$ cat src/rtl/cic_ctrl.sv
// rtl/cic_ctrl.sv - CIC sequencing, output scaling/saturation and output FIFO
module cic_ctrl #(
  parameter int CIC_WIDTH   = 50,
  parameter int OUT_WIDTH   = 16,
  parameter int SHIFT       = 34,
  parameter int FLUSH_COUNT = 15,
  parameter int FIFO_DEPTH  = 4
) (
  input  logic                 clk,
  input  logic                 rst,
  input  logic                 enable,
  input  logic                 mod_valid,
  output logic                 cic_in_valid,
  output logic                 cic_rst_n,
  input  logic                 cic_out_valid,
  input  logic [CIC_WIDTH-1:0] cic_out_data,
  output logic                 m_valid,
  input  logic                 m_ready,
  output logic [OUT_WIDTH-1:0] m_data,
  output logic [1:0]           state,
  output logic                 sat_flag,
  output logic                 ovf_flag,
  output logic [7:0]           drop_count
);

  localparam logic [1:0] S_IDLE  = 2'd0;
  localparam logic [1:0] S_FLUSH = 2'd1;
  localparam logic [1:0] S_RUN   = 2'd2;

  localparam int AW = (FIFO_DEPTH > 1) ? $clog2(FIFO_DEPTH) : 1;
  localparam int FW = $clog2(FLUSH_COUNT + 1);

  localparam logic signed [CIC_WIDTH:0] ROUND   = {{CIC_WIDTH{1'b0}}, 1'b1} << (SHIFT - 1);
  localparam logic signed [CIC_WIDTH:0] OUT_MAX = {{(CIC_WIDTH-OUT_WIDTH+2){1'b0}}, {(OUT_WIDTH-1){1'b1}}};
  localparam logic signed [CIC_WIDTH:0] OUT_MIN = {{(CIC_WIDTH-OUT_WIDTH+2){1'b1}}, {(OUT_WIDTH-1){1'b0}}};

  logic [1:0]    state_q;
  logic [1:0]    state_d;
  logic [FW-1:0] flush_cnt;
  logic          flush_done;
  logic          push_req;

  assign state      = state_q;
  assign flush_done = cic_out_valid && (flush_cnt == FW'(FLUSH_COUNT - 1));

  // State register
  always_ff @(posedge clk) begin
    if (rst) begin
      state_q <= S_IDLE;
    end else begin
      state_q <= state_d;
    end
  end

  // Next-state logic; dropping enable wins from any state
  always_comb begin
    state_d = state_q;
    if (!enable) begin
      state_d = S_IDLE;
    end else begin
      case (state_q)
        S_IDLE:  state_d = S_FLUSH;
        S_FLUSH: if (flush_done) state_d = S_RUN;
        S_RUN:   state_d = S_RUN;
        default: state_d = S_IDLE;
      endcase
    end
  end

  // Output decode
  always_comb begin
    cic_in_valid = 1'b0;
    push_req     = 1'b0;
    case (state_q)
      S_FLUSH: cic_in_valid = mod_valid;
      S_RUN: begin
        cic_in_valid = mod_valid;
        push_req     = cic_out_valid && enable;
      end
      default: begin
        cic_in_valid = 1'b0;
        push_req     = 1'b0;
      end
    endcase
  end

  // CIC reset tracks the state being entered, so it moves on the same edge
  always_ff @(posedge clk) begin
    if (rst) begin
      cic_rst_n <= 1'b0;
    end else begin
      cic_rst_n <= (state_d != S_IDLE);
    end
  end

  always_ff @(posedge clk) begin
    if (rst || !enable || (state_q != S_FLUSH)) begin
      flush_cnt <= '0;
    end else if (cic_out_valid) begin
      flush_cnt <= flush_done ? '0 : flush_cnt + 1'b1;
    end
  end

  // Round half up, arithmetic shift, then clamp to the output range
  logic signed [CIC_WIDTH:0] x_ext;
  logic signed [CIC_WIDTH:0] sum;
  logic signed [CIC_WIDTH:0] y;
  logic                      clamp_hi;
  logic                      clamp_lo;
  logic [OUT_WIDTH-1:0]      scaled;

  always_comb begin
    x_ext    = {cic_out_data[CIC_WIDTH-1], cic_out_data};
    sum      = x_ext + ROUND;
    y        = sum >>> SHIFT;
    clamp_hi = (y > OUT_MAX);
    clamp_lo = (y < OUT_MIN);
    if (clamp_hi) begin
      scaled = OUT_MAX[OUT_WIDTH-1:0];
    end else if (clamp_lo) begin
      scaled = OUT_MIN[OUT_WIDTH-1:0];
    end else begin
      scaled = y[OUT_WIDTH-1:0];
    end
  end

  logic [OUT_WIDTH-1:0] mem [FIFO_DEPTH];
  logic [AW-1:0]        wr_ptr;
  logic [AW-1:0]        rd_ptr;
  logic [AW:0]          count;
  logic                 full;
  logic                 pop;
  logic                 push_ok;
  logic                 drop;

  assign m_valid = (count != '0);
  assign full    = (count == (AW+1)'(FIFO_DEPTH));
  assign pop     = m_valid && m_ready;
  assign push_ok = push_req && (!full || pop);
  assign drop    = push_req && full && !pop;
  assign m_data  = m_valid ? mem[rd_ptr] : '0;

  always_ff @(posedge clk) begin
    if (rst || !enable) begin
      wr_ptr <= '0;
      rd_ptr <= '0;
      count  <= '0;
    end else begin
      if (push_ok) wr_ptr <= wr_ptr + 1'b1;
      if (pop)     rd_ptr <= rd_ptr + 1'b1;
      case ({push_ok, pop})
        2'b10:   count <= count + 1'b1;
        2'b01:   count <= count - 1'b1;
        default: count <= count;
      endcase
    end
  end

  always_ff @(posedge clk) begin
    if (push_ok) mem[wr_ptr] <= scaled;
  end

  // Status is sticky across disable; only rst clears it
  always_ff @(posedge clk) begin
    if (rst) begin
      sat_flag   <= 1'b0;
      ovf_flag   <= 1'b0;
      drop_count <= 8'd0;
    end else begin
      if (push_req && (clamp_hi || clamp_lo)) sat_flag <= 1'b1;
      if (drop) begin
        ovf_flag <= 1'b1;
        if (drop_count != 8'hFF) drop_count <= drop_count + 8'd1;
      end
    end
  end

endmodule

$ cat config.mk
export PLATFORM = ihp-sg13g2
export DESIGN_NAME = cic_ctrl
export DESIGN_NICKNAME = d
export VERILOG_FILES = /design/src/rtl/cic_ctrl.sv
export SDC_FILE = /design/constraint.sdc
export NUM_CORES = 1
export LEC_CHECK = 0
export ABC_AREA = 1
export BUFFER_PORTS_ARGS = -buffer_cell sg13g2_buf_2
export CAP_MARGIN = 10
export CORE_MARGIN = 20
export CORE_UTILIZATION = 50
export CTS_CLUSTER_SIZE = 7
export DETAILED_ROUTE_END_ITERATION = 8
export HOLD_SLACK_MARGIN = 0.05
export PLACE_DENSITY = 0.74
export SYNTH_ARGS = -nofsm -noshare
export SYNTH_HDL_FRONTEND = slang
export SYNTH_SLANG_ARGS = --single-unit
export TNS_END_PERCENT = 20
$ cat constraint.sdc
create_clock -name clk -period 2.5 [get_ports clk]
set_input_delay 0.125 -clock clk [delete_from_list [all_inputs] [get_ports clk]]
set_output_delay 0.125 -clock clk [all_outputs]
set_load 0.02 [all_outputs]
# Word level (Yosys, flattened, before mapping)
# Memory sizes are Yosys's and may differ from the RTL's. A register that Yosys moved wholly into a read port is not among the register bits.
# Index checks and enable logic that the tools add are counted.
[op_classes]
n_lt_le_gt_ge = 2
add_sub_neg = 7
eq_ne = 8
n_reduce_logical = 20
mux = 14
[ops]
columns = ["operator", "count"]
rows = [
  ["50-bit by 35-bit adder with 51-bit output (second input constant)", 1],
  ["16-bit two-way mux", 3],
  ["17-bit by 16-bit > comparator with 1-bit output (second input constant)", 1],
  ["17-bit by 16-bit < comparator with 1-bit output (second input constant)", 1],
  ["8-bit by 1-bit adder with 8-bit output (second input constant)", 1],
  ["2-bit two-way mux", 4],
  ["8-bit != test (second input constant)", 1],
  ["1-bit logical AND", 7],
  ["2-bit one-hot mux with 3 select lines", 1],
  ["3-bit one-hot mux with 2 select lines", 1],
  ["2-bit by 1-bit adder with 2-bit output (second input constant)", 2],
  ["4-bit by 1-bit adder with 4-bit output (second input constant)", 1],
  ["2-bit by 1-bit == test with 1-bit output (second input constant)", 2],
  ["2-bit == test (second input constant)", 2],
  ["4-bit == test (second input constant)", 1],
  ["1-bit logical OR", 4],
  ["1-bit two-way mux", 4],
  ["4-bit two-way mux", 1],
  ["2-bit nonzero test", 2],
  ["3-bit by 1-bit adder with 3-bit output (second input constant)", 1],
  ["3-bit == test (second input constant)", 1],
  ["1-bit zero test", 3],
  ["3-bit nonzero test", 1],
  ["3-bit by 1-bit subtractor with 3-bit output (second input constant)", 1],
  ["other kinds (4)", 4],
]
[word_totals]
in_bits = 56
elab_cells = 61
reg_bits = 24
ram_bits = 64
memories = 1
[mem_list]
columns = ["name", "words", "word_bits", "rd", "rd_ports_with_merged_regs", "wr", "line_no", "source"]
rows = [
  ["mem", 4, 16, 1, 1, 1, "127", "logic [OUT_WIDTH-1:0] mem [FIFO_DEPTH];"],
]

# Logic depth before layout (Yosys ltp)
# Gate-level depths: netlist of run 1.
[depth]
ltp_word = 6
mapped_depth = 12
mapped_depth_nobuf = 11

# Worst setup path before layout of run 1
# OpenSTA, ideal clock, no wires.
[synth_path]
path_kind = "input -> register"
from = "input port cic_out_data[34]"
to = "memory mem[0][12]"
stages = 12
arrival_time_ns = 1.309
setup_slack_ns = 1.060
path_cell_list = "nand2_2 > nor3_2 > nand4_1 > buf_4 > nor3_2 > nand3_1 > nor3_2 > nand2_2 > buf_8 > nand2_2 > nand2_1 > o21ai_1"
[synth_between]
elab_chain_cells = 4
word_cells_on_any_way = 5
cone_classes = "1 x add/sub; 2 x order compare; 2 x mux"
[synth_rtl]
columns = ["element", "line_no", "source"]
rows = [
  ["start: declaration", "16", "input logic [CIC_WIDTH-1:0] cic_out_data,"],
  ["50-bit by 35-bit adder with 51-bit output (*)", "114", "sum = x_ext + ROUND;"],
  ["17-bit by 16-bit < comparator with 1-bit output", "117", "clamp_lo = (y < OUT_MIN);"],
  ["16-bit two-way mux", "120", "end else if (clamp_lo) begin"],
  ["16-bit two-way mux (*)", "118", "if (clamp_hi) begin"],
  ["end: declaration", "127", ""],
]
# Mark *: on every way between the ends. The rest lies on a longest branch, timed or not.

# Worst setup path in the final report of run 1
[layout_path]
from = "register state_q[1], in the netlist state[1]"
to = "memory mem[1][6]"
[layout_between]
elab_chain_cells = 5
[layout_rtl]
columns = ["element", "line_no", "source"]
rows = [
  ["start: declaration", "37", "logic [1:0] state_q;"],
  ["start signal: assignment", "51", "state_q <= state_d;"],
  ["2-bit == test", "74", "case (state_q)"],
  ["1-bit two-way mux", "74", ""],
  ["1-bit logical AND", "139", "assign push_ok = push_req && (!full || pop);"],
  ["1-bit two-way mux", "160", "if (push_ok) mem[wr_ptr] <= scaled;"],
  ["1-bit two-way mux (not written as such)", "160", ""],
]
# No other way between the ends.

==> results of run 1 <==
## synth_stat cells (11+ instances only)
master / count / area, um^2
nand3_1: 18 / 163
inv_1: 92 / 501
nand2_1: 73 / 530
nand2b_1: 11 / 99.8
nor2b_1: 11 / 99.8
nand2_2: 12 / 131
buf_1: 17 / 123
nor3_1: 16 / 145
nor2_1: 40 / 290
dfrbpq_1: 90 / 4410
a21oi_1: 62 / 562
o21ai_1: 94 / 853
## layer usage
metal	up-vias	share of wire [%]	track usage [%]
Metal1	2144	-	-
Metal2	1682	56	19.7
Metal3	102	40	10.6
Metal4	0	4.2	0.0800
Metal5	-	0	0
## final timing paths
kind / cells past startpoint / endpoint / slack (ns) / startpoint
worst max-delay path: 12 / mem[1][6] / 0.65 / state[1]
worst max register to register: 12 / mem[1][6] / 0.65 / state[1]
worst min-delay path: 4 / mem[2][15] / 0.11 / cic_out_data[48]
worst min register to register: 2 / mem[0][14] / 0.29 / mem[0][14]
## logic make-up after synthesis
logic type,share of synthesized area [%]
AND/OR/NAND/NOR,18.4
AO/OA/AOI/OAI,17.3
buffers and inverters,9.42
flip-flops,52.9
XOR/XNOR,1.91
other,0.0870
## power groups by stage
| stage | logic [mW] | registers [mW] | clock network [mW] |
|---|---|---|---|
| 6_report | 0.0745 | 1.82 | 0.853 |
| 5_1_grt | 0.0845 | 1.82 | 0.924 |
| 4_1_cts | 0.0717 | 1.82 | 0.870 |
| 3_5_place_dp | 0.0675 | 1.84 | 0 |
| 3_3_place_gp | 0.0661 | 1.84 | 0 |
| 2_1_floorplan | 0.0417 | 1.84 | 0 |
## flip-flops by register name, summed over array words and instances (netlist names), named ones only
register,cells
cic_rst_n,1
rd_ptr,2
ovf_flag,1
state,2
drop_count,8
count,3
wr_ptr,2
mem,64
sat_flag,1
flush_cnt,4
## worst reg2reg max path, delay by kind of cell (launching register included)
family	cells	stage delay, ns
simple gates	6	0.84
buf+inv	5	0.63
compound gates	1	0.04
flops	1	0.21
## per-stage QoR
stage,utilization (%),cells
global route,61.9,743
floorplan,-,656
global placement,58.9,716
CTS,61.9,743
detailed placement,58.9,716
finish,61.9,743
## layout make-up
| class | count | area, um^2 | share of cell area (%) |
|---|---|---|---|
| clock buffer | 17 | 392 | 3.94 |
| clock inverter | 6 | 32.7 | 0.329 |
| inverter | 93 | 508 | 5.11 |
| multi-input combinational | 356 | 3140 | 31.6 |
| sequential | 90 | 4410 | 44.4 |
| tie | 90 | 653 | 6.57 |
| timing repair buffer | 91 | 806 | 8.11 |
## repair_timing
action | 4_1_cts | 5_1_grt
endpoints found under the setup margin | 0 | 0
endpoints found under the hold margin | 8 | 0
setup buffers | 0 | 0
hold buffers | 4 | 0
gates resized for setup | 0 | 0
==> impl_results.md, run 1 <==
- Status: complete, but fails checks
- Failing checks: fanout limit
- Core area: ~16000 um^2
- Clock share of power: 31.1%
- Wire length on Metal2: ~8400 um
- #FFs+latches synth: 90
- Worst-path fanout max: 8
- Site Rows: 33
- CTS Buffer Depth: 2
- First-pass GRT wire length: approximately 24000 um
- Post-layout instance area: slightly below 10000 um^2
- # diodes: 0
- Vias in the first global route: roughly 3900
- H-Tree Depth: 4
- Tot Pwr: 2.75 mW
- Metal3 Routed Length: between 5000 and 6000 um
- Num ports: 87
- Max-fanout violation count: 1
- Sequential power share: about two thirds
- Nets: 795
- Internal power: 2.33 mW
- Synth cell types: 23
- Grt ovf: 0
- DR pass1 iterations: 4
- Routed WL: between 15000 and 20000 um
- Worst-Margin Slew: roughly 0.43 ns
- Vias/cell: ~5.3
- P_leak: about 430 nW
- Drt wl/cell: about 20 um
- Highest-delay cell along the critical path: nor2_1
- Root Buffer: buf_4
- DP Wirelength: roughly 12000 um
- Count of input and output buffers: 53
- Post-Synthesis Cell Area: 8340 um^2
- Filler Cell Count: about 860
- Die height: ~170 um
- Ys Warns: 1
- Worst Hold Class: in -> reg
- Most common cell after layout, fill and taps aside: inv_1
- Initial antenna violation count: 0
- Largest net degree at the start of global routing: 17
- Critical Path RT: approximately 2.7 ns
- Clk pin slew, worst setup/hold paths: around 0.040 ns
- Latest clock arrival within the worst-skew pair: 0.34 ns
- Final clock skew: about 0.0048 ns
- Cts bufs inserted: 17
- Cell Pwr Density: ~280 nW/um^2
- Iteration-0 DRC Markers: 170
- Switch share: about 15%
- Comb pwr share: 2.7%
- Tmin final: around 1.8 ns
- RSZ-0062 raised after global routing: no
- Pre-CTS WS: between 0.3 and 0.4 ns
- DIE WIDTH: roughly 170 um
- Worst EP arrival: 2.05 ns
- Final hold slack: about 0.11 ns
- Maximum VDD drop: between 5000 and 6000 uV
- Setup slack after layout: about 0.65 ns
- DR DRC count: 0
- Post-Synthesis Cells: 567
- Tap cells: 0
- Setup TNS: 0 ns
- Clock sink count: 90
- Critical Path Start Type: register
- CP delay by family, top: simple AND/OR/NAND/NOR gates
- Final hold violations: 0
- Die area: between 20000 and 30000 um^2
- Initial Util: between 50% and 60%
- Final worst path period share: between 70% and 80%
- Slew Viols, Final: 0
- CP Buf/Inv Count: 5
- Worst Setup Path Type: reg -> reg
- Commonest cells after routing, fill and taps aside: inv_1, o21ai_1, dfrbpq_1, tiehi, nand2_1
- Post-placement cell area: ~9400 um^2
- Syn Area/Cell: approximately 15 um^2
- Max Clock Freq: ~0.54 GHz
- Metal4 WL post-DR: 637 um
- Area Growth Syn to Fin: 19.2%
- Seq/Total Area, Yosys: between 50% and 60%
- Crit path cell chain: inv_1 -> nor2_1 -> nand3_1 -> inv_1 -> nand2_1 -> nor2_1 -> inv_1 -> nor2_1 -> buf_2 -> buf_2 -> nand2_1 -> o21ai_1
- CTS tree: done
- Remaining antenna violation count after routing: 0
- Tot GR Track Use: under 10%
- Ratio of cells with drive above 1 in the final layout: about 12%
- GPL Wtd Cong: ~0.5
- Slowest stage delay, CP: 0.31 ns
- Routed vias: between 3000 and 4000
- Net Sw Power: roughly 410 uW
- # setup viols final: 0
- Ys flop type: dfrbpq_1
- Critical path capture point type: register
- Max Cap Viol: 0
- Max_slew headroom: about 83%
Note: power is estimated with default switching activity, not from simulation.
==> inputs of run 2 (changes only) <==
--- a/config.mk
+++ b/config.mk
@@ -5,7 +5,7 @@
 export SDC_FILE = /design/constraint.sdc
 export NUM_CORES = 1
 export LEC_CHECK = 0
-export ABC_AREA = 1
+export ABC_AREA = 0
 export BUFFER_PORTS_ARGS = -buffer_cell sg13g2_buf_2
 export CAP_MARGIN = 10
 export CORE_MARGIN = 20
@@ -13,7 +13,7 @@
 export CTS_CLUSTER_SIZE = 7
 export DETAILED_ROUTE_END_ITERATION = 8
 export HOLD_SLACK_MARGIN = 0.05
-export PLACE_DENSITY = 0.74
+export PLACE_DENSITY = 0.77
 export SYNTH_ARGS = -nofsm -noshare
 export SYNTH_HDL_FRONTEND = slang
 export SYNTH_SLANG_ARGS = --single-unit
==> constraint.sdc (replaced) <==
create_clock -name clk -period 1.5 [get_ports clk]
set_input_delay 0.075 -clock clk [delete_from_list [all_inputs] [get_ports clk]]
set_output_delay 0.075 -clock clk [all_outputs]
set_load 0.02 [all_outputs]
==> impl_results.md, run 2 <==
- Count of input and output buffers: between 50 and 60
- Dpl cells: 570
- Sequential power share: around 67%
- Cell Pwr Density: slightly below 500 nW/um^2
- Routed vias: about 3400
- Cts bufs inserted: 17
- Largest net degree at the start of global routing: 17
- Post-layout instance area: between 9000 and 10000 um^2
- P_leak: between 400 and 500 nW
- CTS tree: done
- Maximum VDD drop: roughly 5400 uV
- Site Rows: 33
- Remaining antenna violation count after routing: 0
- DIE WIDTH: around 170 um
- Final worst path period share: ~93%
- DP Wirelength: around 11000 um
- Vias/cell: 5.61
- Top cells by area, synth: dfrbpq_1, mux2_1, mux4_1
- Setup TNS: 0 ns
- CP delay by family, top: buffers and inverters
- Clock sink count: 90
- Die height: about 170 um
- DR pass1 iterations: 4
- First-pass GRT wire length: 22300 um
- Tap cells: 0
- Cell Count, Final, Fillers Out: approximately 600
- RSZ-0062 raised after global routing: no
- # diodes: 0
- Worst Hold Class: in -> reg
- Ratio of cells with drive above 1 in the final layout: between 10% and 20%
- Seq/Total Area, Yosys: a little over half
- Nets: roughly 650
- Critical path capture point type: output port
- Grt ovf: 0
- Commonest cells after routing, fill and taps aside: dfrbpq_1, tiehi, buf_2
- Net Sw Power: ~710 uW
- Iteration-0 DRC Markers: about 210
- Most numerous cell in the Yosys netlist: dfrbpq_1
- Tot GR Track Use: 6.78%
- Routed WL: between 10000 and 15000 um
- Final clock skew: between 0.006 and 0.007 ns
- Syn Area/Cell: between 15 and 20 um^2
- CTS Buffer Depth: 2
- Clk pin slew, worst setup/hold paths: around 0.040 ns
- Worst-path fanout max: 8
- Num ports: a little under 90
- Switch share: about 15%
- Ys Warns: 1
- Worst EP arrival: around 1.3 ns
- Max reg flops: 64
- Die area: 28900 um^2
- Final hold slack: ~0.071 ns
- GPL Wtd Cong: 0.479
- Biggest register: mem
- Comb pwr share: roughly 3.3%
- Crit-path most repeated cell: buf_2
- Max-fanout violation count: 1
- Initial Util: approximately 52%
- H-Tree Depth: 4
- Post-Synthesis Cell Area: 8450 um^2
- Crit path cell chain: buf_2 -> mux4_1 -> nor2b_1 -> buf_2
- Max_slew headroom: around 87%
- Ys flop type: dfrbpq_1
- Internal power: just over 4 mW
- Largest regs: mem x64, drop_count x8, flush_cnt x4
- Synth cell types: 34
- Core area: roughly 16000 um^2
- Worst-Margin Slew: 0.324 ns
- Tmin final: 1.40 ns
- Vias in the first global route: ~3500
- Post-Synthesis Cells: 430
- Slew Viols, Final: 0
- Root Buffer: buf_4
- Initial antenna violation count: 0
- Highest-delay cell along the critical path: mux4_1
- Slowest stage delay, CP: ~0.3 ns
- Critical Path RT: about 1.4 ns
- Top-area cell type share of the netlist area: a little over half
- CP Buf/Inv Count: 2
- Drt wl/cell: approximately 24 um
- Area Growth Syn to Fin: 17.7%
- Max Clock Freq: roughly 0.72 GHz
- Failing checks: fanout limit
- # setup viols final: 0
- Clock share of power: between 20% and 30%
- Area leader, netlist: dfrbpq_1
- DR DRC count: 0
- Post-placement cell area: between 9000 and 10000 um^2
- Post-synth top cells: dfrbpq_1, nand2_1, mux2_1
- Final hold violations: 0
- Worst Setup Path Type: reg -> out
- Status: complete, but fails checks
- Latest clock arrival within the worst-skew pair: about 0.33 ns
- #FFs+latches synth: 90
- Max Cap Viol: 0
- Critical Path Start Type: register
## run 2: cell types whose count changed in the layout (fill, tap and decap cells not counted), moves of 7 or more
cell / delta
nor2_1: -11
nor2b_1: +7
inv_1: -69
a21oi_1: -45
nor3_1: -7
nand2_1: -32
mux2_1: +40
nand2_2: -10
buf_2: +8
buf_1: -13
o21ai_1: -58
mux4_1: +16
nand4_1: +10
## run 2: kinds of logic (layout without fill, tap and decap cells)
family | count (synthesis) | in the layout | synth area share, %
other cells | 1 | 90 | 0.0859
compound gates | 60 | 60 | 6.87
buf+inv | 54 | 134 | 6.22
simple gates | 153 | 153 | 16.1
xor+xnor | 15 | 15 | 2.58
mux | 57 | 57 | 16.0
flops | 90 | 90 | 52.2
## run 2: cell type report
cell class | count | area [um^2]
clock buffers | 17 | 392
clock inverters | 6 | 32.7
fillers | 809 | 6220
inverters | 23 | 125
multi-input cells | 285 | 3510
flip-flops and latches | 90 | 4410
tie cells | 90 | 653
repair buffers | 88 | 824
## run 2: worst paths after layout
kind                     from          to  slack, ns  depth (start not counted)
max                  register  m_data[14]       0.10                          4
min          cic_out_data[48]  mem[3][14]       0.07                          3
max reg2reg          state[0]   mem[0][8]       0.15                          6
min reg2reg         mem[1][0]   mem[1][0]       0.28                          2
## run 2: worst register-to-register path, stage delays in order (launching register included)
cell and delay [ns]:
dfrbpq_1 0.22, nand2b_2 0.15, nor2_1 0.18, nand4_1 0.25
buf_2 0.17, buf_2 0.14, o21ai_1 0.11
## run 2: through the flow
stage	utilization [%]	worst slack (ns)	power, mW
after global placement	58.3	0.0876	3.43
after floorplan	-	0.301	3.39
after CTS	61.4	0.0220	4.86
after global routing	61.5	0.00462	4.95
final	61.5	0.103	4.84
after detailed placement	58.3	0.0482	3.44
## run 2: timing repair
item                       4_1_cts  5_1_grt
hold endpoints to repair        14        0
resized for setup                0        2
hold buffers                     5        0
setup endpoints to repair        0       24
setup buffers                    0        1
## run 2: power groups by stage
stage	Combinational, mW	Clock [mW]	Sequential, mW
5_1_grt	0.176	1.52	3.26
3_3_place_gp	0.140	0	3.29
6_report	0.158	1.42	3.26
4_1_cts	0.153	1.45	3.26
2_1_floorplan	0.0943	0	3.29
3_5_place_dp	0.144	0	3.29
## run 2: layer usage
metal / wire length (um) / vias up / GRT usage, %
Metal1: - / 1811 / -
Metal3: 5740 / 51 / 9.85
Metal4: 211 / 2 / 0
Metal2: 8170 / 1499 / 18.3
Metal5: 12 / - / 0
==> inputs of run 3 (changes only) <==
--- a/config.mk
+++ b/config.mk
@@ -9,11 +9,11 @@
 export BUFFER_PORTS_ARGS = -buffer_cell sg13g2_buf_2
 export CAP_MARGIN = 10
 export CORE_MARGIN = 20
-export CORE_UTILIZATION = 50
+export CORE_UTILIZATION = 51
 export CTS_CLUSTER_SIZE = 7
 export DETAILED_ROUTE_END_ITERATION = 8
 export HOLD_SLACK_MARGIN = 0.05
-export PLACE_DENSITY = 0.77
+export PLACE_DENSITY = 0.78
 export SYNTH_ARGS = -nofsm -noshare
 export SYNTH_HDL_FRONTEND = slang
 export SYNTH_SLANG_ARGS = --single-unit
==> impl_results.md, run 3 (same netlist as run 2, synthesis figures left out) <==
- First-pass GRT wire length: between 20000 and 25000 um
- Final worst path period share: between 90% and 100%
- Site Rows: 33
- DP Wirelength: 11200 um
- CTS Buffer Depth: 2
- Post-layout instance area: 9920 um^2
- GPL Wtd Cong: just under 0.5
- Cts bufs inserted: 17
- Initial Util: ~53%
- Drt wl/cell: roughly 23 um
- Worst Setup Path Type: reg -> reg
- Core area: approximately 16000 um^2
- Max Cap Viol: 0
- Worst EP arrival: approximately 1.6 ns
- Slowest stage delay, CP: around 0.22 ns
- Latest clock arrival within the worst-skew pair: around 0.33 ns
- Critical path capture point type: register
- Failing checks: fanout limit
- Final hold slack: about 0.067 ns
- Critical Path RT: roughly 1.7 ns
- Final clock skew: 0.00509 ns
- Die area: 28500 um^2
- Worst reg2reg path depth: 6
- P_leak: ~430 nW
- Status: complete, but fails checks
- Routed vias: roughly 3400
- Iteration-0 DRC Markers: around 210
- RR Endpoint: mem[1][13]
- Wire length on Metal2: 7930 um
- Crit path cell chain: nand2b_2 -> nor2_1 -> nand4_1 -> buf_1 -> buf_1 -> mux2_1
- Ratio of cells with drive above 1 in the final layout: ~15%
- Final hold violations: 0
- Tot GR Track Use: under 10%
- Grt ovf: 0
- Max_slew headroom: between 80% and 90%
- Biggest register: mem
- Critical Path Start Type: register
- Highest-delay cell along the critical path: dfrbpq_1
- # setup viols final: 0
- Top sig layer: Metal5
- Crit-path most repeated cell: buf_1
- Tap cells: 0
- Clk pin slew, worst setup/hold paths: around 0.040 ns
- Largest net degree at the start of global routing: 17
- H-Tree Depth: 4
- Filler Cell Count: 810
- Hold Crit Depth: 3
- RSZ-0062 raised after global routing: no
- Clock sink count: 90
- # diodes: 0
- Largest regs: mem x64, drop_count x8, flush_cnt x4
- Metal4 WL post-DR: 318 um
- Count of input and output buffers: between 50 and 60
- DR DRC count: 0
- Cell Pwr Density: 488 nW/um^2
- Maximum VDD drop: 14100 uV
- Worst-Margin Slew: between 0.3 and 0.4 ns
- Slew Viols, Final: 0
- Routed WL: around 14000 um
- DIE WIDTH: approximately 170 um
- Max reg flops: 64
- Worst R2R Setup Slack: around 0.12 ns
- Post-CTS setup buffer count: 0
- DR pass1 iterations: 4
- Max-fanout violation count: 1
- Commonest cells after routing, fill and taps aside: dfrbpq_1, tiehi, buf_2
- Root Buffer: buf_4
- Worst Hold Class: in -> reg
- Num ports: just under 90
- Max Clock Freq: a little over 0.7 GHz
- WHS Endpoint: mem[0][14]
- Setup TNS: 0 ns
- Area Growth Syn to Fin: 17.3%
- Worst-path fanout max: 7
- Initial antenna violation count: 0
- CTS tree: done
- Vias in the first global route: between 3000 and 4000
- Die height: about 170 um
- Hold path startpoint: cic_out_data[48]
- Remaining antenna violation count after routing: 0
- Nets: about 650
- Worst R2R Start: state[0]
- Metal3 Routed Length: 5810 um
- Post-placement cell area: about 9400 um^2
- Tmin final: around 1.4 ns
- Vias/cell: between 5 and 6
==> run 3: cell count changes in the layout (fill, tap and decap cells not counted) <==
| cell | delta |
|---|---|
| buf_8 | -1 |
| buf_2 | -6 |
| buf_1 | +9 |
| buf_4 | -1 |
==> run 3: final cells by class <==
type                    count  area (um^2)  area share [%]
clock buffers              17          392            3.95
clock inverters             6         32.7           0.329
inverters                  23          125            1.26
multi-input cells         285         3510            35.4
flip-flops and latches     90         4410            44.4
tie cells                  90          653            6.58
repair buffers             89          797            8.03
==> run 3: metal layers <==
layer   GRT usage [%]  up-vias
Metal1              -     1820
Metal2           18.1     1501
Metal3           10.5       62
Metal4              0        2
Metal5              0        -
==> run 3: repair_timing <==
item / in CTS / in global routing
setup endpoints to repair: 0 / 8
endpoints found under the hold margin: 14 / 0
hold buffers: 5 / 0
resized for setup: 0 / 1
==> run 3: worst max-delay path, delay by kind of cell (launching register included) <==
kind / cells / cell delay (ns)
and+or+nand+nor: 3 / 0.56
DFF: 1 / 0.22
buffers and inverters: 2 / 0.31
muxes: 1 / 0.16
==> run 3: worst max path at each step <==
stage / to / from / cells after the start / slack (ns)
floorplan: mem[3][7] / state[1] / 8 / 0.30
global placement: mem[1][13] / state[0] / 6 / 0.17
detailed placement: mem[1][13] / state[0] / 6 / 0.14
CTS: m_data[4] / count[2] / 5 / 0.05
global route: mem[1][13] / state[0] / 6 / 0.02
finish: mem[1][13] / state[0] / 6 / 0.12
==> run 3: where the power goes <==
part	total [mW]	internal, mW	switching (mW)
sequential	3.26	3.25	0.00450
clock	1.42	0.815	0.606
combinational	0.157	0.0574	0.0994
total	4.84	4.13	0.710
==> run 3: through the flow <==
step                power, mW  util (%)  cells  setup WS, ns
finish                   4.84      62.0    600         0.119
global route             4.98      62.0    600        0.0249
CTS                      4.86      62.0    600        0.0464
detailed placement       3.44      58.9    572         0.140
global placement         3.43      58.9    572         0.172
floorplan                3.39         -    519         0.301
